This run uses the ASAP7 PDK with modified .lib files. The gates' delay, capacitance and power values were changed, so the results differ from those of the original ASAP7. The other PDK files (.lef, .gds, wire RC) are unchanged.

$ cat src/rtl/usb_rx_bit_decoder.sv
// rtl/usb_rx_bit_decoder.sv - USB FS receive front end: sync, bit recovery, NRZI decode, destuff, byte assembly
// Optional stuff_err output port is enabled by defining USB_RX_STUFF_ERR_EN.
module usb_rx_bit_decoder #(
    parameter int CLKS_PER_BIT  = 8,
    parameter int SAMPLE_OFFSET = 3,
    parameter int STUFF_LEN     = 6
) (
    input  logic       clk,
    input  logic       rst,
    input  logic       d_plus_in,
    input  logic       d_minus_in,
    output logic       d_edge,
    output logic       shift_enable,
    output logic [7:0] rcv_data,
    output logic       byte_received,
    output logic       eop
`ifdef USB_RX_STUFF_ERR_EN
    ,
    output logic       stuff_err
`endif
);
    localparam int TW = $clog2(CLKS_PER_BIT);
    localparam int OW = $clog2(STUFF_LEN + 1);

    typedef enum logic [1:0] {IDLE, RECEIVE, EOP} state_t;

    state_t          state_q, state_d;
    logic            dp_meta_q, dp_sync_q, dp_dly_q, dm_meta_q, dm_sync_q;
    logic            d_edge_q;
    logic [TW-1:0]   timer_q, timer_d;
    logic            prev_q, prev_d;
    logic [OW-1:0]   ones_q, ones_d;
    logic [2:0]      bitcnt_q, bitcnt_d;
    logic [7:0]      data_q, data_d;
    logic            byte_q, byte_d;
    logic            eop_q, eop_d;
    logic            shift;
    logic            strobe, se0, line_bit, stuffed;
`ifdef USB_RX_STUFF_ERR_EN
    logic            serr_q, serr_d;
`endif

    assign strobe   = (state_q != IDLE) && (timer_q == TW'(SAMPLE_OFFSET));
    assign se0      = !dp_sync_q && !dm_sync_q;
    assign line_bit = (dp_sync_q == prev_q);
    assign stuffed  = (ones_q == OW'(STUFF_LEN));

    always_comb begin
        state_d  = state_q;
        timer_d  = timer_q;
        prev_d   = prev_q;
        ones_d   = ones_q;
        bitcnt_d = bitcnt_q;
        data_d   = data_q;
        eop_d    = eop_q;
        byte_d   = 1'b0;
        shift    = 1'b0;
`ifdef USB_RX_STUFF_ERR_EN
        serr_d   = 1'b0;
`endif
        // Strobe uses the pre-edge timer; a coincident d_edge only resyncs for the next bit.
        if (state_q == IDLE || d_edge_q || timer_q == TW'(CLKS_PER_BIT - 1)) begin
            timer_d = '0;
        end else begin
            timer_d = timer_q + TW'(1);
        end
        case (state_q)
            IDLE: begin
                if (d_edge_q) state_d = RECEIVE;
            end
            RECEIVE: begin
                if (strobe) begin
                    if (se0) begin
                        state_d  = EOP;
                        eop_d    = 1'b1;
                        bitcnt_d = '0;
                        ones_d   = '0;
                    end else begin
                        prev_d = dp_sync_q;
                        if (stuffed) begin
                            ones_d = '0;
`ifdef USB_RX_STUFF_ERR_EN
                            serr_d = line_bit;
`endif
                        end else begin
                            shift    = 1'b1;
                            data_d   = {line_bit, data_q[7:1]};
                            ones_d   = line_bit ? ones_q + OW'(1) : '0;
                            bitcnt_d = bitcnt_q + 3'd1;
                            byte_d   = (bitcnt_q == 3'd7);
                        end
                    end
                end
            end
            EOP: begin
                if (strobe && !se0) begin
                    state_d  = IDLE;
                    eop_d    = 1'b0;
                    bitcnt_d = '0;
                    ones_d   = '0;
                    prev_d   = 1'b1;
                end
            end
            default: state_d = IDLE;
        endcase
    end

    always_ff @(posedge clk) begin
        if (rst) begin
            dp_meta_q <= 1'b1;
            dp_sync_q <= 1'b1;
            dp_dly_q  <= 1'b1;
            dm_meta_q <= 1'b0;
            dm_sync_q <= 1'b0;
            d_edge_q  <= 1'b0;
            state_q   <= IDLE;
            timer_q   <= '0;
            prev_q    <= 1'b1;
            ones_q    <= '0;
            bitcnt_q  <= '0;
            data_q    <= 8'h00;
            byte_q    <= 1'b0;
            eop_q     <= 1'b0;
`ifdef USB_RX_STUFF_ERR_EN
            serr_q    <= 1'b0;
`endif
        end else begin
            dp_meta_q <= d_plus_in;
            dp_sync_q <= dp_meta_q;
            dp_dly_q  <= dp_sync_q;
            dm_meta_q <= d_minus_in;
            dm_sync_q <= dm_meta_q;
            d_edge_q  <= dp_sync_q ^ dp_dly_q;
            state_q   <= state_d;
            timer_q   <= timer_d;
            prev_q    <= prev_d;
            ones_q    <= ones_d;
            bitcnt_q  <= bitcnt_d;
            data_q    <= data_d;
            byte_q    <= byte_d;
            eop_q     <= eop_d;
`ifdef USB_RX_STUFF_ERR_EN
            serr_q    <= serr_d;
`endif
        end
    end

    assign d_edge        = d_edge_q;
    assign shift_enable  = shift;
    assign rcv_data      = data_q;
    assign byte_received = byte_q;
    assign eop           = eop_q;
`ifdef USB_RX_STUFF_ERR_EN
    assign stuff_err     = serr_q;
`endif

endmodule
$ cat config.mk
export PLATFORM = asap7
export DESIGN_NAME = usb_rx_bit_decoder
export DESIGN_NICKNAME = d
export VERILOG_FILES = /design/src/rtl/usb_rx_bit_decoder.sv
export SDC_FILE = /design/constraint.sdc
export NUM_CORES = 1
export LEC_CHECK = 0
export BC_NLDM_LIB_FILES = /design/modified/asap7sc7p5t_AO_RVT_FF_nldm_211120.lib /design/modified/asap7sc7p5t_INVBUF_RVT_FF_nldm_220122.lib /design/modified/asap7sc7p5t_OA_RVT_FF_nldm_211120.lib /design/modified/asap7sc7p5t_SIMPLE_RVT_FF_nldm_211120.lib /design/modified/asap7sc7p5t_SEQ_RVT_FF_nldm_220123.lib
export BUFFER_PORTS_ARGS = -buffer_cell BUFx2_ASAP7_75t_R
export CAP_MARGIN = 20
export CORE_ASPECT_RATIO = 1.5
export CORE_UTILIZATION = 62
export CORNER = BC
export CTS_CLUSTER_SIZE = 14
export DETAILED_ROUTE_END_ITERATION = 8
export PLACE_DENSITY = 0.89
export SYNTH_ARGS = -nofsm -noshare
export SYNTH_HDL_FRONTEND = slang
export SYNTH_SLANG_ARGS = --single-unit
$ cat constraint.sdc
# times in ps, capacitances in fF
create_clock -name clk -period 700 [get_ports clk]
set_clock_uncertainty 20 [all_clocks]
set_input_delay 35 -clock clk [delete_from_list [all_inputs] [get_ports clk]]
set_output_delay 35 -clock clk [all_outputs]
set_load 0.5 [all_outputs]
$ cat asap7_excerpts/config.mk
# From asap7/config.mk (excerpt)
# A value set with ?= is a default, which the design's own settings replace.
export DONT_USE_CELLS          = *x1p*_ASAP7* *xp*_ASAP7*
export DONT_USE_CELLS          += SDF* ICG*
export IO_PLACER_H             ?= M4
export IO_PLACER_V             ?= M5
export MIN_ROUTING_LAYER       ?= M2
export MIN_CLK_ROUTING_LAYER   ?= M4
export MAX_ROUTING_LAYER       ?= M7
$ cat asap7_excerpts/tech.lef
# From asap7/lef/asap7_tech_1x_201209.lef (excerpt)
LAYER M1
  TYPE ROUTING ;
  DIRECTION VERTICAL ;
  PITCH 0.036 ;
  WIDTH 0.018 ;
END M1
LAYER M2
  TYPE ROUTING ;
  DIRECTION HORIZONTAL ;
  WIDTH 0.018 ;
  PITCH 0.045 0.036 ;
END M2
LAYER M3
  TYPE ROUTING ;
  DIRECTION VERTICAL ;
  PITCH 0.036 ;
  WIDTH 0.018 ;
END M3
LAYER M4
  TYPE ROUTING ;
  DIRECTION HORIZONTAL ;
  PITCH 0.048 ;
  WIDTH 0.024 ;
END M4
LAYER M5
  TYPE ROUTING ;
  DIRECTION VERTICAL ;
  PITCH 0.048 ;
  WIDTH 0.024 ;
END M5
LAYER M6
  TYPE ROUTING ;
  DIRECTION HORIZONTAL ;
  PITCH 0.064 ;
  WIDTH 0.032 ;
END M6
LAYER M7
  TYPE ROUTING ;
  DIRECTION VERTICAL ;
  PITCH 0.064 ;
  WIDTH 0.032 ;
  TYPE ROUTING ;
  DIRECTION VERTICAL ;
END M7
# From asap7/lef/asap7sc7p5t_28_R_1x_220121a.lef (excerpt)
SITE asap7sc7p5t
  CLASS CORE ;
  SIZE 0.054 BY 0.270 ;
END asap7sc7p5t
$ cat asap7_excerpts/setRC.tcl
# From asap7/setRC.tcl (excerpt)
# kohm/um and fF/um, for estimates until the routed wires are extracted.
set_layer_rc -layer M2 -resistance 4.62311E-02 -capacitance 1.84542E-01
set_layer_rc -layer M3 -resistance 3.63251E-02 -capacitance 1.53955E-01
set_layer_rc -layer M4 -resistance 2.03083E-02 -capacitance 1.89434E-01
set_layer_rc -layer M5 -resistance 1.93005E-02 -capacitance 1.71593E-01
set_layer_rc -layer M6 -resistance 1.18619E-02 -capacitance 1.76146E-01
set_layer_rc -layer M7 -resistance 1.25311E-02 -capacitance 1.47030E-01
set_wire_rc -signal -resistance 3.23151E-02 -capacitance 1.73323E-01
set_wire_rc -clock -resistance 5.13971E-02 -capacitance 1.44549E-01
$ cat asap7_excerpts/modified/cells.lib
/* modified .lib: these are not the original PDK's values */
/* An excerpt, not the whole library; the values are the modified ones that the flow read. Cells:
   for some kinds of gate, the type with the most total area after synthesis (run 1). It also covers
   part of the worst setup path after synthesis (run 1). Delay tables are given for some arcs of
   that path, cut to the rows and columns near its slews and loads. Where several tables fit an
   arc's edges, the slowest sets its delay; tables that set no delay on this path are left out. The
   other tables are samples, cut to their first index points. All files have the units and
   conditions of the first. Other cells, attributes and tables are omitted. */
/* /design/modified/asap7sc7p5t_AO_RVT_FF_nldm_211120.lib (modified) */
library (asap7sc7p5t_AO_RVT_FF_nldm_211120) {
  delay_model : table_lookup;
  capacitive_load_unit (1,ff);
  leakage_power_unit : "1pW";
  time_unit : "1ps";
  voltage_unit : "1V";
  input_threshold_pct_fall : 50;
  input_threshold_pct_rise : 50;
  nom_voltage : 0.77;
  output_threshold_pct_fall : 50;
  output_threshold_pct_rise : 50;
  slew_lower_threshold_pct_fall : 10;
  slew_lower_threshold_pct_rise : 10;
  slew_upper_threshold_pct_fall : 90;
  slew_upper_threshold_pct_rise : 90;
  lu_table_template (delay_template_7x7_x1) {
    variable_1 : input_net_transition;
    variable_2 : total_output_net_capacitance;
  }
  cell (AO21x1_ASAP7_75t_R) {
    area : 0.08748;
    leakage_power () {
      value : 217.34;
    }
    pin (Y) {
      direction : output;
      function : "(A1 * A2) + (B)";
      timing () {
        related_pin : "A1";
        timing_sense : positive_unate;
        timing_type : combinational;
        cell_rise (delay_template_7x7_x1) {
          index_1 ("5, 10, 20");
          index_2 ("0.72, 1.44, 2.88");
          values ( \
            "15.2588, 18.0737, 23.1157", \
            "16.3453, 19.1648, 24.2001", \
            "18.1442, 21.0153, 26.1041" \
          );
        }
      }
    }
    pin (A1) {
      direction : input;
      capacitance : 0.620008;
    }
    pin (A2) {
      direction : input;
      capacitance : 0.634173;
    }
    pin (B) {
      direction : input;
      capacitance : 0.634463;
    }
  }
}
/* /design/modified/asap7sc7p5t_INVBUF_RVT_FF_nldm_220122.lib (modified) */
library (asap7sc7p5t_INVBUF_RVT_FF_nldm_211120) {
  lu_table_template (delay_template_7x7_x1) {
    variable_1 : input_net_transition;
    variable_2 : total_output_net_capacitance;
  }
  cell (BUFx6f_ASAP7_75t_R) {
    area : 0.1458;
    leakage_power () {
      value : 487.939;
    }
    pin (Y) {
      direction : output;
      function : "A";
      timing () {
        related_pin : "A";
        timing_sense : positive_unate;
        timing_type : combinational;
        cell_fall (delay_template_7x7_x1) {
          index_1 ("10, 20");
          index_2 ("2.88, 5.76, 11.52, 23.04");
          values ( \
            "13.0978, 14.6844, 17.3901, 22.1452", \
            "16.1118, 17.723, 20.3791, 25.1315" \
          );
        }
      }
    }
    pin (A) {
      direction : input;
      capacitance : 1.35982;
    }
  }
  cell (INVx1_ASAP7_75t_R) {
    area : 0.04374;
    leakage_power () {
      value : 55.7737;
    }
    pin (Y) {
      direction : output;
      function : "!A";
      timing () {
        related_pin : "A";
        timing_sense : negative_unate;
        timing_type : combinational;
        cell_rise (delay_template_7x7_x1) {
          index_1 ("5, 10");
          index_2 ("0.72, 1.44, 2.88");
          values ( \
            "7.41321, 10.232, 15.7516", \
            "9.52282, 12.6323, 18.127" \
          );
        }
      }
    }
    pin (A) {
      direction : input;
      capacitance : 0.793111;
    }
  }
}
/* /design/modified/asap7sc7p5t_OA_RVT_FF_nldm_211120.lib (modified) */
library (asap7sc7p5t_OA_RVT_FF_nldm_211120) {
  lu_table_template (delay_template_7x7_x1) {
    variable_1 : input_net_transition;
    variable_2 : total_output_net_capacitance;
  }
  power_lut_template (power_template_7x7_x1) {
    variable_1 : input_transition_time;
    variable_2 : total_output_net_capacitance;
  }
  cell (OA211x2_ASAP7_75t_R) {
    area : 0.11664;
    leakage_power () {
      value : 184.582;
    }
    pin (Y) {
      direction : output;
      function : "(A1 * B * C) + (A2 * B * C)";
      internal_power () {
        related_pin : "C";
        when : "(!A1 * A2 * B)";
        rise_power (power_template_7x7_x1) {
          index_1 ("5, 10, 20");
          index_2 ("1.44, 2.88, 5.76");
          values ( \
            "0.183822, 0.188627, 0.196024", \
            "0.182117, 0.18676, 0.19422", \
            "0.180001, 0.183924, 0.186211" \
          );
        }
      }
    }
    pin (A1) {
      direction : input;
      capacitance : 0.698104;
    }
    pin (A2) {
      direction : input;
      capacitance : 0.735841;
    }
    pin (B) {
      direction : input;
      capacitance : 0.563752;
    }
    pin (C) {
      direction : input;
      capacitance : 0.576967;
    }
  }
  cell (OAI21x1_ASAP7_75t_R) {
    area : 0.11664;
    pin (Y) {
      direction : output;
      function : "(!A1 * !A2) + (!B)";
      timing () {
        related_pin : "B";
        timing_sense : negative_unate;
        timing_type : combinational;
        when : "(!A1 * A2)";
        cell_rise (delay_template_7x7_x1) {
          index_1 ("5, 10, 20, 40");
          index_2 ("0.72, 1.44");
          values ( \
            "4.96683, 6.09857", \
            "6.3474, 7.78525", \
            "8.26013, 10.2159", \
            "10.8565, 13.516" \
          );
        }
      }
    }
    pin (A1) {
      direction : input;
      capacitance : 1.59858;
    }
    pin (A2) {
      direction : input;
      capacitance : 1.39181;
    }
    pin (B) {
      direction : input;
      capacitance : 1.77877;
    }
  }
}
/* /design/modified/asap7sc7p5t_SIMPLE_RVT_FF_nldm_211120.lib (modified) */
library (asap7sc7p5t_SIMPLE_RVT_FF_nldm_250407) {
  lu_table_template (delay_template_7x7) {
    variable_1 : input_net_transition;
    variable_2 : total_output_net_capacitance;
  }
  power_lut_template (power_template_7x7) {
    variable_1 : input_transition_time;
    variable_2 : total_output_net_capacitance;
  }
  cell (AND2x2_ASAP7_75t_R) {
    area : 0.08748;
    cell_leakage_power : 235.785;
    leakage_power () {
      value : 235.785;
    }
    pin (Y) {
      direction : output;
      function : "(A * B)";
      timing () {
        related_pin : "A";
        timing_sense : positive_unate;
        timing_type : combinational;
        cell_rise (delay_template_7x7) {
          index_1 ("5, 10, 20");
          index_2 ("1.44, 2.88");
          values ( \
            "20.6703, 24.2097", \
            "22.05, 25.586", \
            "24.5123, 28.067" \
          );
        }
      }
    }
    pin (A) {
      direction : input;
      capacitance : 0.689943;
    }
    pin (B) {
      direction : input;
      capacitance : 0.703953;
    }
  }
  cell (NAND2x1_ASAP7_75t_R) {
    area : 0.08748;
    cell_leakage_power : 143.855;
    leakage_power () {
      value : 143.855;
    }
    pin (Y) {
      direction : output;
      function : "(!A) + (!B)";
      internal_power () {
        related_pin : "B";
        rise_power (power_template_7x7) {
          index_1 ("5, 10");
          index_2 ("0.72, 1.44");
          values ( \
            "0.165755, 0.181224", \
            "0.151178, 0.164599" \
          );
        }
      }
    }
    pin (A) {
      direction : input;
      capacitance : 1.13293;
    }
    pin (B) {
      direction : input;
      capacitance : 1.13458;
    }
  }
  cell (NAND2x2_ASAP7_75t_R) {
    area : 0.1458;
    pin (Y) {
      direction : output;
      function : "(!A) + (!B)";
      timing () {
        related_pin : "B";
        timing_sense : negative_unate;
        timing_type : combinational;
        cell_fall (delay_template_7x7) {
          index_1 ("40, 80, 160");
          index_2 ("1.44, 2.88, 5.76");
          values ( \
            "14.7559, 20.0131, 28.304", \
            "17.1431, 23.9697, 35.0957", \
            "18.5034, 27.6493, 42.3045" \
          );
        }
      }
    }
    pin (A) {
      direction : input;
      capacitance : 2.20404;
    }
    pin (B) {
      direction : input;
      capacitance : 2.33285;
    }
  }
  cell (NOR2x2_ASAP7_75t_R) {
    area : 0.1458;
    cell_leakage_power : 269.74;
    leakage_power () {
      value : 269.74;
    }
    pin (Y) {
      direction : output;
      function : "(!A * !B)";
      timing () {
        related_pin : "A";
        timing_sense : negative_unate;
        timing_type : combinational;
        cell_rise (delay_template_7x7) {
          index_1 ("20, 40, 80");
          index_2 ("1.44, 2.88, 5.76");
          values ( \
            "16.4834, 20.5886, 27.8191", \
            "20.0657, 25.1122, 33.766", \
            "24.3211, 31.0379, 42.0138" \
          );
        }
      }
    }
    pin (A) {
      direction : input;
      capacitance : 2.55106;
    }
    pin (B) {
      direction : input;
      capacitance : 2.69416;
    }
  }
  cell (OR4x1_ASAP7_75t_R) {
    area : 0.10206;
    cell_leakage_power : 163.896;
    leakage_power () {
      value : 163.896;
    }
    pin (Y) {
      direction : output;
      function : "(A) + (B) + (C) + (D)";
      timing () {
        related_pin : "C";
        timing_sense : positive_unate;
        timing_type : combinational;
        cell_fall (delay_template_7x7) {
          index_1 ("20, 40, 80");
          index_2 ("0.72, 1.44, 2.88");
          values ( \
            "31.8221, 35.1174, 40.5339", \
            "35.2436, 38.6635, 44.1478", \
            "40.5858, 44.0946, 49.7566" \
          );
        }
      }
      timing () {
        related_pin : "D";
        timing_sense : positive_unate;
        timing_type : combinational;
        cell_fall (delay_template_7x7) {
          index_1 ("5, 10, 20");
          index_2 ("0.72, 1.44, 2.88");
          values ( \
            "29.299, 32.6084, 38.0214", \
            "30.2133, 33.5202, 38.9275", \
            "31.9454, 35.2614, 40.6685" \
          );
        }
      }
    }
    pin (A) {
      direction : input;
      capacitance : 0.775177;
    }
    pin (B) {
      direction : input;
      capacitance : 0.724101;
    }
    pin (C) {
      direction : input;
      capacitance : 0.722554;
    }
    pin (D) {
      direction : input;
      capacitance : 0.743923;
    }
  }
  cell (XOR2x2_ASAP7_75t_R) {
    area : 0.16038;
    cell_leakage_power : 324.903;
    leakage_power () {
      value : 324.903;
    }
    pin (Y) {
      direction : output;
      function : "(A * !B) + (!A * B)";
      timing () {
        related_pin : "A";
        timing_sense : non_unate;
        timing_type : combinational;
        cell_rise (delay_template_7x7) {
          index_1 ("5, 10");
          index_2 ("1.44, 2.88, 5.76");
          values ( \
            "26.0527, 28.9684, 33.9319", \
            "27.7076, 30.628, 35.5905" \
          );
        }
      }
    }
    pin (A) {
      direction : input;
      capacitance : 1.17507;
    }
    pin (B) {
      direction : input;
      capacitance : 1.27645;
    }
  }
}
/* /design/modified/asap7sc7p5t_SEQ_RVT_FF_nldm_220123.lib (modified) */
library (asap7sc7p5t_SEQ_RVT_FF_nldm_220123) {
  lu_table_template (delay_template_7x7) {
    variable_1 : input_net_transition;
    variable_2 : total_output_net_capacitance;
  }
  power_lut_template (passive_power_template_7x1) {
    variable_1 : input_transition_time;
  }
  cell (DFFHQNx1_ASAP7_75t_R) {
    area : 0.2916;
    leakage_power () {
      value : 236.596;
    }
    pin (QN) {
      direction : output;
      function : "IQN";
      timing () {
        related_pin : "CLK";
        timing_sense : non_unate;
        timing_type : rising_edge;
        cell_fall (delay_template_7x7) {
          index_1 ("5, 10");
          index_2 ("2.88, 5.76");
          values ( \
            "43.2281, 52.4425", \
            "44.8188, 54.0322" \
          );
        }
      }
    }
    pin (CLK) {
      direction : input;
      capacitance : 0.589871;
      internal_power () {
        when : "(!D * !QN)";
        fall_power (passive_power_template_7x1) {
          index_1 ("5, 10, 20");
          values ( \
            "0.408765, 0.405466, 0.402529" \
          );
        }
      }
    }
    pin (D) {
      direction : input;
      capacitance : 0.702125;
    }
    ff (IQN,IQNN) {
      clocked_on : "CLK";
      next_state : "!D";
    }
  }
}
# results with the modified .lib
; Word-level counts from Yosys, hierarchy flattened
; Index checks and enable logic that the tools add are counted.
[classes]
add_sub_neg = 3
n_eq_ne = 13
n_mux = 27
bitwise = 5
reduce_logical = 19
[ops]
columns = operator, n
row1 = $mux W3, 8
row2 = $reduce_and A4 Y1, 5
row3 = $pmux W3 S2, 2
row4 = $mux W1, 10
row5 = $ne A2 B2 Y1 const B, 5
row6 = $add A3 B1 Y3 const B, 3
row7 = $eq A3 B3 Y1 const B, 3
row8 = $mux W2, 4
row9 = $pmux W2 S3, 1
row10 = $reduce_or A5 Y1, 1
row11 = $not A1 Y1, 4
row12 = $pmux W1 S2, 2
row13 = $reduce_bool A2 Y1, 2
row14 = $eq A3 B2 Y1 const B, 1
row15 = $logic_and A1 B1 Y1, 3
row16 = $logic_not A1 Y1, 3
row17 = $ne A3 B3 Y1 const B, 1
row18 = $reduce_and A3 Y1, 1
row19 = $eq A2 B1 Y1 const B, 1
row20 = $eq A2 B2 Y1 const B, 1
row21 = $logic_not A2 Y1, 1
row22 = $logic_or A1 B1 Y1, 2
row23 = $reduce_or A2 Y1, 1
row24 = $eq A1 B1 Y1, 1
row25 = $xor A1 B1 Y1, 1
[totals]
reg_bits = 28
inputBits = 4
output_inout_bits = 12
wordCells = 81

; Depth between registers and ports, before layout
; Gate-level depths: netlist (run 1).
[logic_depth]
word_depth = 6
depth_mapped = 8
depth_no_buf = 6

; Worst setup path before layout (run 1)
; Ideal clock, no wire load.
[synth_timing]
path_kind = register -> register
from = register timer_q[0]
to = register bitcnt_q[1]
setup_time_ps = 15.2
arrival_ps = 216.9
required_ps = 664.8
setup_slack_ps = 448.0
path_stages_with_launch = 8
n_path_buf = 2
period_less_slack_ps = 252.0
path_cell_list = DFFHQNx1 -> NOR2x2 -> NAND2x2 -> OR4x1 -> BUFx6f -> BUFx6f -> OR4x1 -> OAI21x1
[synth_between]
elab_chain_len = 5
elab_cells_between_ends = 6
cone_classes = eq/ne (3) / reduce/logical (3)
[synth_rtl]
columns = element, line_no
row1 = "start, declared", 30  ; logic [TW-1:0] timer_q, timer_d;
row2 = "start signal, assigned", 135  ; timer_q <= timer_d;
row3 = $eq A3 B2 Y1 (*), 43  ; assign strobe = (state_q != IDLE) && (timer_q == TW'(SAMPLE_OFFSET));
row4 = $logic_and A1 B1 Y1 (*), 43
row5 = $logic_and A1 B1 Y1, 96  ; if (strobe && !se0) begin
row6 = $ne A2 B2 Y1 (no source line), n/a
row7 = $reduce_and A4 Y1 (no source line) (*), n/a
row8 = "end signal, assigned", 138  ; bitcnt_q <= bitcnt_d;
row9 = "end, declared", 33  ; logic [2:0] bitcnt_q, bitcnt_d;
; Every way passes the cells marked *; elsewhere a longest branch is shown, timed or not.
; A chain may end at the register's enable or synchronous reset.

; Worst setup path after layout (run 1)
[layout_timing]
from = register state_q[0]
to = output port shift_enable
[layout_between]
elab_chain_len = 4
elab_cells_between_ends = 5
cone_classes = eq/ne (1) / mux (2) / reduce/logical (2)
[layout_rtl]
columns = element, line_no
row1 = "start, declared", 27  ; state_t state_q, state_d;
row2 = "start signal, assigned", 134  ; state_q <= state_d;
row3 = $reduce_bool A2 Y1, 43
row4 = $logic_and A1 B1 Y1, 43
row5 = $mux W1, 72  ; if (strobe) begin
row6 = $mux W1 (*), 67  ; case (state_q)
row7 = "end, declared", 13  ; output logic shift_enable,
; Marked as above.

; Use of the excerpt's cells after synthesis (run 1)
[synth_cell_usage]
columns = lib_cell, n, total_area_um2
row1 = DFFHQNx1, 28, 8.165
row2 = NAND2x1, 16, 1.400
row3 = OA211x2, 11, 1.283
row4 = INVx1, 20, 0.875
row5 = AND2x2, 7, 0.612
row6 = AO21x1, 7, 0.612
row7 = OR4x1, 6, 0.612
row8 = BUFx6f, 3, 0.437
row9 = OAI21x1, 3, 0.350
row10 = XOR2x2, 2, 0.321
row11 = NAND2x2, 2, 0.292
row12 = NOR2x2, 2, 0.292
row13 = types not in the excerpt (18), 32, 3.280
row14 = all cells, 139, 18.531

; Cell delays on the worst setup path before layout (run 1)
; Ideal clock, no wire load.
[synth_path_start]
path_kind = register -> register
launch_clk_at_ps = 0.0
[synth_arcs]
columns = lib_cell, arc, edges, input_slew_ps, fanout, load_fF, cell_delay_ps, t_out_ps
row1 = DFFHQNx1, CLK -> QN, rise -> fall, 0.0, 3, 4.40, 46.5, 46.5
row2 = NOR2x2, A -> Y, fall -> rise, 33.1, 5, 5.75, 31.7, 78.2
row3 = NAND2x2, B -> Y, rise -> fall, 43.9, 5, 3.85, 23.3, 101.5
row4 = OR4x1, C -> Y, fall -> fall, 31.1, 1, 1.36, 36.7, 138.2
row5 = BUFx6f, A -> Y, fall -> fall, 15.7, 10, 11.82, 19.2, 157.4
row6 = BUFx6f, A -> Y, fall -> fall, 13.3, 10, 8.03, 16.8, 174.2
row7 = OR4x1, D -> Y, fall -> fall, 10.1, 1, 1.78, 34.8, 209.0
row8 = OAI21x1, B -> Y, fall -> rise, 18.2, 1, 0.70, 7.9, 216.9
[synth_capture]
arrival_ps = 216.9
required_ps = 664.8
setup_slack_ps = 448.0

# results with the modified .lib
==> results.sh, run 1 <==
export IMPL_crit_path_end_kind="primary output"
export IMPL_fmax_mhz=2740
export IMPL_dp_hpwl_um=229
export IMPL_cap_violations=0
export IMPL_yosysTopAreaCellShare_pct=44.1
export IMPL_nets=162
export IMPL_slew_viol_final=0
export IMPL_syn_inst=139
export IMPL_synthArstFlopShare_pct=0
export IMPL_min_path_type="input pin to flip-flop"
export IMPL_portBuffers=15
export IMPL_min_period_over_period_pct=52.2
export IMPL_final_cells=205
export IMPL_clk_pin_slew_ps=38
export IMPL_ir_worst_vdd_uv=1010
export IMPL_critical_path_top_delay_family="simple AND/OR/NAND/NOR gates"
export IMPL_clk_latency_ps=40
export IMPL_drtIter0Drc=5
export IMPL_cp_arrival_ps=310
export IMPL_clockBufferDepth=2
export IMPL_routabilityCongestion=0.542
export IMPL_tightest_slew_ps=154
export IMPL_multiInputGateArea_um2=8.69
export IMPL_fin_tns_setup_ps=0
export IMPL_yosysMostFrequentCell="DFFHQNx1"
export IMPL_grt_util_m4_pct=2.10
export IMPL_cts_tree="built"
export IMPL_syn_num_nets=143
export IMPL_globalRoutem3Util_pct=15.9
export IMPL_core_um2=28.7
export IMPL_path_buf_inv=3
export IMPL_grt_use_total_pct=6.90
export IMPL_fill_cells=142
export IMPL_critPathLaunchType="flip-flop"
export IMPL_synth_seq_cells=28
export IMPL_avgSynthCellArea_um2=0.133
export IMPL_grt_pass1_vias=1196
export IMPL_slew_headroom_pct=52.0
export IMPL_cts_buffers=3
export IMPL_cts_num_sinks=28
export IMPL_grt_max_degree=20
export IMPL_num_io_pins=16
export IMPL_finalHoldViolCount=0
export IMPL_dieArea_um2=56.2
export IMPL_final_min_clock_period_ps=365
export IMPL_crit_path_max_fanout=19
export IMPL_die_w_um=6.46
export IMPL_n_antenna_cell=0
export IMPL_die_h_um=8.70
export IMPL_synth_area_top_cells="DFFHQNx1 (44%), NAND2x1 (7.6%), OA211x2 (6.9%)"
export IMPL_synth_area_um2=18.5
export IMPL_grt_setup_unrepaired="no"
export IMPL_htree_levels=1
export IMPL_totalWireLength_um=300
export IMPL_status="complete, no violations"
export IMPL_cpPeakStageDelay_ps=93
export IMPL_grt_first_pass_wirelength_um=490
export IMPL_ant_nets=0
export IMPL_start_util_pct=64.6
export IMPL_drc=0
export IMPL_ys_types=30
export IMPL_synth_seq_area_share_pct=44.1
export IMPL_vias_per_cell=5.87
export IMPL_finalSetupViolCount=0
export IMPL_synth_ff_type="DFFHQNx1"
export IMPL_placed_cells=196
export IMPL_overflow=0
export IMPL_area_growth_pct=13.4
export IMPL_firstDrtPassIters=3
export IMPL_synth_top_cell_by_area="DFFHQNx1"
export IMPL_top_usage_layer="M3"
export IMPL_grt_m2_usage_pct=11.4
export IMPL_critPathSlowestCell="OR4x1"
export IMPL_critPathRequiredTime_ps=645
export IMPL_path_class="flip-flop to primary output"
export IMPL_synth_commonest_cells="DFFHQNx1 (28), INVx1 (20), NAND2x1 (16)"
export IMPL_postCtsResizedCells=0
export IMPL_wl_per_cell_um=1.46
export IMPL_clockRootBuffer="BUFx2"
export IMPL_crit_chain="INVx2 > NAND2x2 > OR4x1 > INVx3 > BUFx2"
export IMPL_seqCellArea_um2=8.16
export IMPL_vias=1203
export IMPL_drive_gt1_share_pct=35.0
export IMPL_rows=24
export IMPL_p_leak_nw=24.6
export IMPL_power_density_mw_per_mm2=3310
export IMPL_yosysWarnings=1
metrics by stage:
step                      hold WS (ps)  utilization [%]  instance area [um2]  total power [mW]  setup WS [ps]
after detailed placement          17.0             70.9                 20.4            0.0435            382
after floorplan                   16.3                -                 18.5            0.0427            448
after global placement            16.6             70.9                 20.4            0.0433            392
after CTS                         5.79             73.2                 21.0            0.0696            337
final                             6.95             73.2                 21.0            0.0695            335
after global routing              6.24             73.2                 21.0            0.0716            326
kinds of logic after synthesis:
| family | synth area share, % |
|---|---|
| AO/OA/AOI/OAI | 18.1 |
| XOR/XNOR | 2.60 |
| buffers and inverters | 9.05 |
| flip-flops | 44.1 |
| AND/OR/NAND/NOR | 26.2 |
power by group:
group | leakage, nW | total [mW] | internal [mW] | switching [mW]
clock network | 0.328 | 0.0267 | 0.00587 | 0.0208
registers | 7.02 | 0.0359 | 0.0344 | 0.00152
logic | 17.2 | 0.00687 | 0.00266 | 0.00419
total | 24.6 | 0.0695 | 0.0429 | 0.0265
what timing repair did:
action | 4_1_cts | 5_1_grt
hold buffers | 5 | 0
setup buffers | 0 | 0
endpoints found under the hold margin | 6 | 0
worst register-to-register path, stage by stage (launching register included):
cell      delay [ps]
DFFHQNx1          64
INVx2             30
NAND2x2           30
OR4x1             93
NAND2x1           42
OA211x2           28
per-layer routing:
| metal | routed length, um | share of wire, % | vias to the layer above |
|---|---|---|---|
| M5 | 14 | 4.7 | 0 |
| M1 | - | - | 499 |
| M4 | 22 | 7.3 | 15 |
| M6 | 0 | 0 | 0 |
| M3 | 167 | 56 | 55 |
| M2 | 95 | 32 | 634 |
| M7 | 0 | 0 | - |
cell type report:
type                    count  area share [%]
clock buffers               3            1.04
clock inverters             1           0.347
inverters                  22            4.79
multi-input cells          83            41.4
flip-flops and latches     28            38.9
well taps                  48            6.66
repair buffers             20            6.94
final timing paths:
kind                  endpoint  startpoint  slack, ps  cells past startpoint
hold / removal       ones_q[1]         rst          7                      3
setup reg to reg   rcv_data[3]  state_q[0]        382                      5
hold reg to reg      dp_sync_q   dp_meta_q         20                      1
setup / recovery  shift_enable  state_q[0]        335                      5
sequential cells by signal, indices dropped and copies added (netlist names), 2 cells and up:
name and flops:
bitcnt_q 3, timer_q 3, ones_q 3, rcv_data 8
state_q 2
cells in the final DEF, fill, tap and decap left out:
cell type / synthesis / final
INVx2: 1 / 1
AND2x2: 7 / 7
AOI221x1: 1 / 1
OA211x2: 11 / 11
AOI21x1: 3 / 3
OR4x1: 6 / 6
OA21x2: 1 / 1
NAND2x1: 16 / 16
NAND2x2: 2 / 2
BUFx2: 2 / 23
NOR2x1: 3 / 3
OR5x1: 1 / 1
AND4x1: 1 / 1
INVx3: 1 / 2
OR3x1: 6 / 6
OAI21x1: 3 / 3
INVx1: 20 / 20
AO221x1: 1 / 1
NOR2x2: 2 / 2
XOR2x2: 2 / 2
OR2x2: 3 / 3
XNOR2x2: 1 / 1
AO21x1: 7 / 7
AND3x1: 3 / 3
AO22x1: 1 / 1
AOI211x1: 1 / 1
AND5x1: 1 / 1
DFFHQNx1: 28 / 28
Note: power is estimated with default switching activity, not from simulation.
==> run 2: changes to the inputs <==
--- a/config.mk
+++ b/config.mk
@@ -5,15 +5,16 @@
 export SDC_FILE = /design/constraint.sdc
 export NUM_CORES = 1
 export LEC_CHECK = 0
+export ABC_AREA = 1
 export BC_NLDM_LIB_FILES = /design/modified/asap7sc7p5t_AO_RVT_FF_nldm_211120.lib /design/modified/asap7sc7p5t_INVBUF_RVT_FF_nldm_220122.lib /design/modified/asap7sc7p5t_OA_RVT_FF_nldm_211120.lib /design/modified/asap7sc7p5t_SIMPLE_RVT_FF_nldm_211120.lib /design/modified/asap7sc7p5t_SEQ_RVT_FF_nldm_220123.lib
 export BUFFER_PORTS_ARGS = -buffer_cell BUFx2_ASAP7_75t_R
 export CAP_MARGIN = 20
 export CORE_ASPECT_RATIO = 1.5
-export CORE_UTILIZATION = 62
+export CORE_UTILIZATION = 58
 export CORNER = BC
 export CTS_CLUSTER_SIZE = 14
 export DETAILED_ROUTE_END_ITERATION = 8
-export PLACE_DENSITY = 0.89
+export PLACE_DENSITY = 0.84
 export SYNTH_ARGS = -nofsm -noshare
 export SYNTH_HDL_FRONTEND = slang
 export SYNTH_SLANG_ARGS = --single-unit
==> constraint.sdc (replaced) <==
# times in ps, capacitances in fF
create_clock -name clk -period 350 [get_ports clk]
set_clock_uncertainty 20 [all_clocks]
set_input_delay 17.5 -clock clk [delete_from_list [all_inputs] [get_ports clk]]
set_output_delay 17.5 -clock clk [all_outputs]
set_load 0.5 [all_outputs]
# results with the modified .lib
==> run 2 against run 1 <==
- clock-buffer cell count unchanged
- critical path depth did not move
- core utilization decreased by 3.2 points
- largest power group unchanged
- cell area grew 12%
- synthesized area is 11% higher
- first-iteration DRC count rose to 3.0 times the previous value
- via count rose by 7.1%
==> results.sh, run 2 <==
export IMPL_status="complete, no violations"
export IMPL_drc=0
export IMPL_dp_hpwl_um=251
export IMPL_nets=189
export IMPL_clockRootBuffer="BUFx2"
export IMPL_yosysWarnings=1
export IMPL_r2r_start="dp_sync_q"
export IMPL_ys_types=27
export IMPL_vias_per_cell=5.46
export IMPL_synth_ff_type="DFFHQNx1"
export IMPL_globalRoutem3Util_pct=15.5
export IMPL_placed_cells=225
export IMPL_dieArea_um2=63.8
export IMPL_synth_seq_cells=28
export IMPL_place_area_um2=22.8
export IMPL_slew_viol_final=0
export IMPL_num_io_pins=16
export IMPL_synth_commonest_cells="DFFHQNx1 (28), INVx1 (28), NAND2x1 (18)"
export IMPL_routabilityCongestion=0.502
export IMPL_finalHoldViolCount=0
export IMPL_cp_arrival_ps=283
export IMPL_clk_latency_ps=40
export IMPL_htree_levels=1
export IMPL_overflow=0
export IMPL_yosysTopAreaCellShare_pct=39.7
export IMPL_hp_start="rst"
export IMPL_crit_path_end_kind="primary output"
export IMPL_crit_path_max_fanout=16
export IMPL_n_antenna_cell=0
export IMPL_wl_m3_um=180
export IMPL_synth_top_cell_by_area="DFFHQNx1"
export IMPL_clockBufferDepth=2
export IMPL_grt_m2_usage_pct=12.3
export IMPL_drtIter0Drc=15
export IMPL_cts_buffers=3
export IMPL_min_path_type="input pin to flip-flop"
export IMPL_grt_max_degree=21
export IMPL_finalSetupViolCount=0
export IMPL_totalWireLength_um=310
export IMPL_drive_gt1_share_pct=34.2
export IMPL_wl_per_cell_um=1.31
export IMPL_avgSynthCellArea_um2=0.128
export IMPL_cap_violations=0
export IMPL_rows=26
export IMPL_tightest_slew_ps=92.5
export IMPL_cts_num_sinks=28
export IMPL_fin_tns_setup_ps=0
export IMPL_p_leak_nw=28.3
export IMPL_ir_worst_vdd_uv=4130
export IMPL_crit_path_start="dp_sync_q"
export IMPL_firstDrtPassIters=2
export IMPL_ant_nets=0
export IMPL_cts_tree="built"
export IMPL_synthArstFlopShare_pct=0
export IMPL_area_growth_pct=14.8
export IMPL_critPathLaunchType="flip-flop"
export IMPL_start_util_pct=61.0
export IMPL_fill_cells=191
export IMPL_syn_inst=161
export IMPL_vias=1288
export IMPL_clk_pin_slew_ps=39
export IMPL_design_area_um2=23.6
export IMPL_grt_pass1_vias=1331
export IMPL_synth_seq_area_share_pct=39.7
export IMPL_synth_area_um2=20.6
export IMPL_core_um2=33.7
export IMPL_final_cell_mix="INVx1 (28), DFFHQNx1 (28), BUFx2 (25)"
export IMPL_slew_headroom_pct=71.1
export IMPL_largest_register_ffs=8
export IMPL_final_min_clock_period_ps=320
export IMPL_final_cells=236
export IMPL_synth_area_top_cells="DFFHQNx1 (40%), AOI21x1 (9.1%), NAND2x1 (7.6%)"
export IMPL_grt_setup_unrepaired="no"
export IMPL_die_w_um=6.86
export IMPL_power_density_mw_per_mm2=8370
export IMPL_grt_use_total_pct=6.55
export IMPL_critPathRequiredTime_ps=313
export IMPL_syn_num_nets=165
export IMPL_path_class="flip-flop to primary output"
export IMPL_post_route_util_pct=70.1
export IMPL_grt_first_pass_wirelength_um=557
export IMPL_grt_util_m4_pct=1.52
export IMPL_fmax_mhz=3120
export IMPL_portBuffers=15
export IMPL_postCtsSetupBuffers=0
export IMPL_die_h_um=9.30
export IMPL_drt_m2_wl_um=106
export IMPL_min_period_over_period_pct=91.5
export IMPL_top_usage_layer="M3"
export IMPL_wl_m4_um=15
-- run 2: critical path: stages, from the launching register on --
cell and delay, ps:
DFFHQNx1 66, NAND2x2 41, OAI21x1 26, OR2x6 33
NOR2x2 48, BUFx2 25
-- run 2: cell type report --
| class | instances | area [um2] | share of cell area [%] |
|---|---|---|---|
| Clock inverter | 1 | 0.0729 | 0.308 |
| Sequential cell | 28 | 8.16 | 34.5 |
| Multi-Input combinational cell | 98 | 10.5 | 44.4 |
| Inverter | 31 | 1.47 | 6.23 |
| Timing Repair Buffer | 23 | 1.69 | 7.16 |
| Tap cell | 52 | 1.52 | 6.42 |
| Clock buffer | 3 | 0.219 | 0.925 |
-- run 2: final timing paths --
| check | slack, ps | cells after the start | to |
|---|---|---|---|
| setup reg to reg | 64 | 6 | rcv_data[7] |
| hold reg to reg | 19 | 1 | dp_sync_q |
| hold / removal | 3 | 3 | bitcnt_q[1] |
| setup / recovery | 30 | 5 | shift_enable |
-- run 2: power by group --
group          internal [mW]  leakage [nW]  switching [mW]  total, mW
logic                 0.0178          21.0          0.0468     0.0647
registers             0.0722          7.01         0.00841     0.0806
clock network         0.0117         0.328          0.0408     0.0526
total                  0.102          28.3          0.0961      0.198
-- run 2: kinds of logic after synthesis --
logic type	synth area share, %
buf+inv	9.35
simple gates	22.2
xor+xnor	2.34
flops	39.7
compound gates	26.4
-- run 2: per-layer routing --
metal,vias to the layer above,share of wire [%]
M7,-,0
M6,0,0
M5,0,2.6
M4,6,4.8
M3,46,58
M2,682,34
M1,554,-
-- run 2: per-stage QoR --
stage,power (mW),hold slack (ps),setup slack [ps]
5_1_grt,0.205,4.47,21.3
4_1_cts,0.199,1.74,32.5
3_5_place_dp,0.146,15.8,74.2
2_1_floorplan,0.139,3.93,89.7
3_3_place_gp,0.145,15.5,76.5
6_report,0.198,2.52,29.9
-- run 2: repair_timing --
| action | in CTS | in global routing |
|---|---|---|
| hold endpoints to repair | 11 | 0 |
| resized for setup | 0 | 0 |
| hold buffers | 7 | 0 |
==> run 3: changes to the inputs <==
--- a/config.mk
+++ b/config.mk
@@ -10,11 +10,11 @@
 export BUFFER_PORTS_ARGS = -buffer_cell BUFx2_ASAP7_75t_R
 export CAP_MARGIN = 20
 export CORE_ASPECT_RATIO = 1.5
-export CORE_UTILIZATION = 58
+export CORE_UTILIZATION = 47
 export CORNER = BC
 export CTS_CLUSTER_SIZE = 14
 export DETAILED_ROUTE_END_ITERATION = 8
-export PLACE_DENSITY = 0.84
+export PLACE_DENSITY = 0.72
 export SYNTH_ARGS = -nofsm -noshare
 export SYNTH_HDL_FRONTEND = slang
 export SYNTH_SLANG_ARGS = --single-unit
==> constraint.sdc (replaced) <==
# times in ps, capacitances in fF
create_clock -name clk -period 400 [get_ports clk]
set_clock_uncertainty 20 [all_clocks]
set_input_delay 20 -clock clk [delete_from_list [all_inputs] [get_ports clk]]
set_output_delay 20 -clock clk [all_outputs]
set_load 0.5 [all_outputs]
# results with the modified .lib
==> run 3 against run 2 <==
- worst hold slack gained 3.8 ps
- total power shrank 15%
- cell count rose by 1.7%
==> results.sh, run 3 (same netlist as run 2, synthesis figures left out) <==
export IMPL_drt_m2_wl_um=112
export IMPL_timing_hold_ws_ps=6.37
export IMPL_final_cells=240
export IMPL_wl_m3_um=178
export IMPL_critPathLaunchType="flip-flop"
export IMPL_grt_setup_unrepaired="no"
export IMPL_postCtsSetupBuffers=0
export IMPL_crit_chain="NAND2x2 > OAI21x1 > OR2x6 > NOR2x2 > BUFx2"
export IMPL_fmax_mhz=3140
export IMPL_placed_cells=230
export IMPL_totalWireLength_um=319
export IMPL_path_class="flip-flop to primary output"
export IMPL_rows=29
export IMPL_power_density_mw_per_mm2=7150
export IMPL_cts_num_sinks=28
export IMPL_cts_tree="built"
export IMPL_p_comb_share_pct=33.3
export IMPL_design_area_um2=23.6
export IMPL_final_cell_mix="INVx1 (28), DFFHQNx1 (28), BUFx2 (25)"
export IMPL_crit_path_end_kind="primary output"
export IMPL_nets=188
export IMPL_rrSetupSlack_ps=119
export IMPL_place_area_um2=22.9
export IMPL_ant_nets=0
export IMPL_wl_m4_um=17
export IMPL_min_path_type="input pin to flip-flop"
export IMPL_final_min_clock_period_ps=318
export IMPL_power_mw=0.169
export IMPL_dieArea_um2=74.8
export IMPL_finalSetupViolCount=0
export IMPL_critPathRequiredTime_ps=360
export IMPL_crit_reg2reg_capture="rcv_data[7]"
export IMPL_p_sw_mw=0.0816
export IMPL_die_w_um=7.40
export IMPL_wl_per_cell_um=1.33
export IMPL_num_io_pins=16
export IMPL_finalHoldViolCount=0
export IMPL_highest_layer="M5"
export IMPL_min_period_over_period_pct=79.5
export IMPL_grt_pass1_vias=1345
export IMPL_grt_use_total_pct=5.92
export IMPL_ir_worst_vdd_uv=2750
export IMPL_rr_worst_depth=6
export IMPL_drc=0
export IMPL_dp_hpwl_um=254
export IMPL_slew_headroom_pct=70.6
export IMPL_largest_register_ffs=8
export IMPL_clk_latency_ps=39
export IMPL_drive_gt1_share_pct=33.5
export IMPL_cp_arrival_ps=278
export IMPL_overflow=0
export IMPL_area_growth_pct=14.9
export IMPL_dp_slack_ps=124
export IMPL_slew_viol_final=0
export IMPL_clk_pin_slew_ps=35
export IMPL_critical_path_top_delay_family="simple AND/OR/NAND/NOR gates"
export IMPL_htree_levels=1
export IMPL_crit_path_max_fanout=16
export IMPL_fin_tns_setup_ps=0
export IMPL_swShare_pct=48.2
export IMPL_grt_max_degree=21
export IMPL_postCtsResizedCells=0
export IMPL_clockBufferDepth=2
export IMPL_p_int_mw=0.0875
export IMPL_tightest_slew_ps=94.2
export IMPL_min_to="ones_q[1]"
export IMPL_pwr_share_seq_pct=41.6
export IMPL_portBuffers=15
export IMPL_p_leak_nw=28.1
export IMPL_firstDrtPassIters=2
export IMPL_drtIter0Drc=56
export IMPL_clockRootBuffer="BUFx2"
export IMPL_status="complete, no violations"
export IMPL_cpPeakStageDelay_ps=65
export IMPL_hp_start="rst"
export IMPL_hold_depth=3
export IMPL_n_antenna_cell=0
export IMPL_post_route_util_pct=56.5
export IMPL_cap_violations=0
export IMPL_grt_first_pass_wirelength_um=559
export IMPL_path_buf_inv=1
export IMPL_core_um2=41.9
export IMPL_vias_per_cell=5.34
export IMPL_die_h_um=10.1
export IMPL_cts_buffers=3
export IMPL_critPathSlowestCell="DFFHQNx1"
export IMPL_setup_slack_ps=81.8
export IMPL_clockPowerShare_pct=25.0
export IMPL_start_util_pct=49.2
export IMPL_vias=1282
export IMPL_routabilityCongestion=0.481
export IMPL_r2r_start="dp_sync_q"
## run 3: cell types whose count changed in the layout (fill, tap and decap cells not counted)
cell | before | now
BUFx3 | 1 | 0
INVx3 | 1 | 0
## run 3: power by group through the flow
stage / logic, mW / clock network (mW) / registers [mW]
3_3_place_gp: 0.0542 / 0 / 0.0727
4_1_cts: 0.0565 / 0.0427 / 0.0704
2_1_floorplan: 0.0496 / 0 / 0.0719
3_5_place_dp: 0.0549 / 0 / 0.0728
5_1_grt: 0.0592 / 0.0454 / 0.0708
6_report: 0.0564 / 0.0423 / 0.0704
## run 3: per-layer routing
metal | global-route usage (%) | vias up
M1 | - | 551
M2 | 11.0 | 679
M3 | 13.3 | 40
M4 | 1.64 | 12
M5 | 2.58 | 0
M6 | 0 | 0
M7 | 0 | -
## run 3: cell type report
cell class	count	area, um2
Clock buffer	3	0.219
Fill cell	240	18.2
Inverter	31	1.47
Multi-Input combinational cell	98	10.5
Sequential cell	28	8.16
Tap cell	58	1.69
Timing Repair Buffer	22	1.60
## run 3: worst register-to-register path, stage delays in order, from the launching register on
cell and delay (ps):
DFFHQNx1 65, NAND2x2 41, OAI21x1 26, OR2x6 33, NOR2x2 49, NAND2x1 23
AOI21x1 16
## run 3: repair_timing
action                     CTS  global route
setup endpoints to repair    0             0
hold endpoints to repair    10             0
hold buffers                 7             0
## run 3: worst max-delay path by stage
stage               start            to  slack (ps)  cells after the start
2_1_floorplan  state_q[0]   rcv_data[5]         140                      7
3_3_place_gp   state_q[0]   rcv_data[7]         126                      6
3_5_place_dp   state_q[0]   rcv_data[5]         124                      6
4_1_cts         dp_sync_q  shift_enable          80                      5
5_1_grt         dp_sync_q  shift_enable          70                      5
6_report        dp_sync_q  shift_enable          82                      5
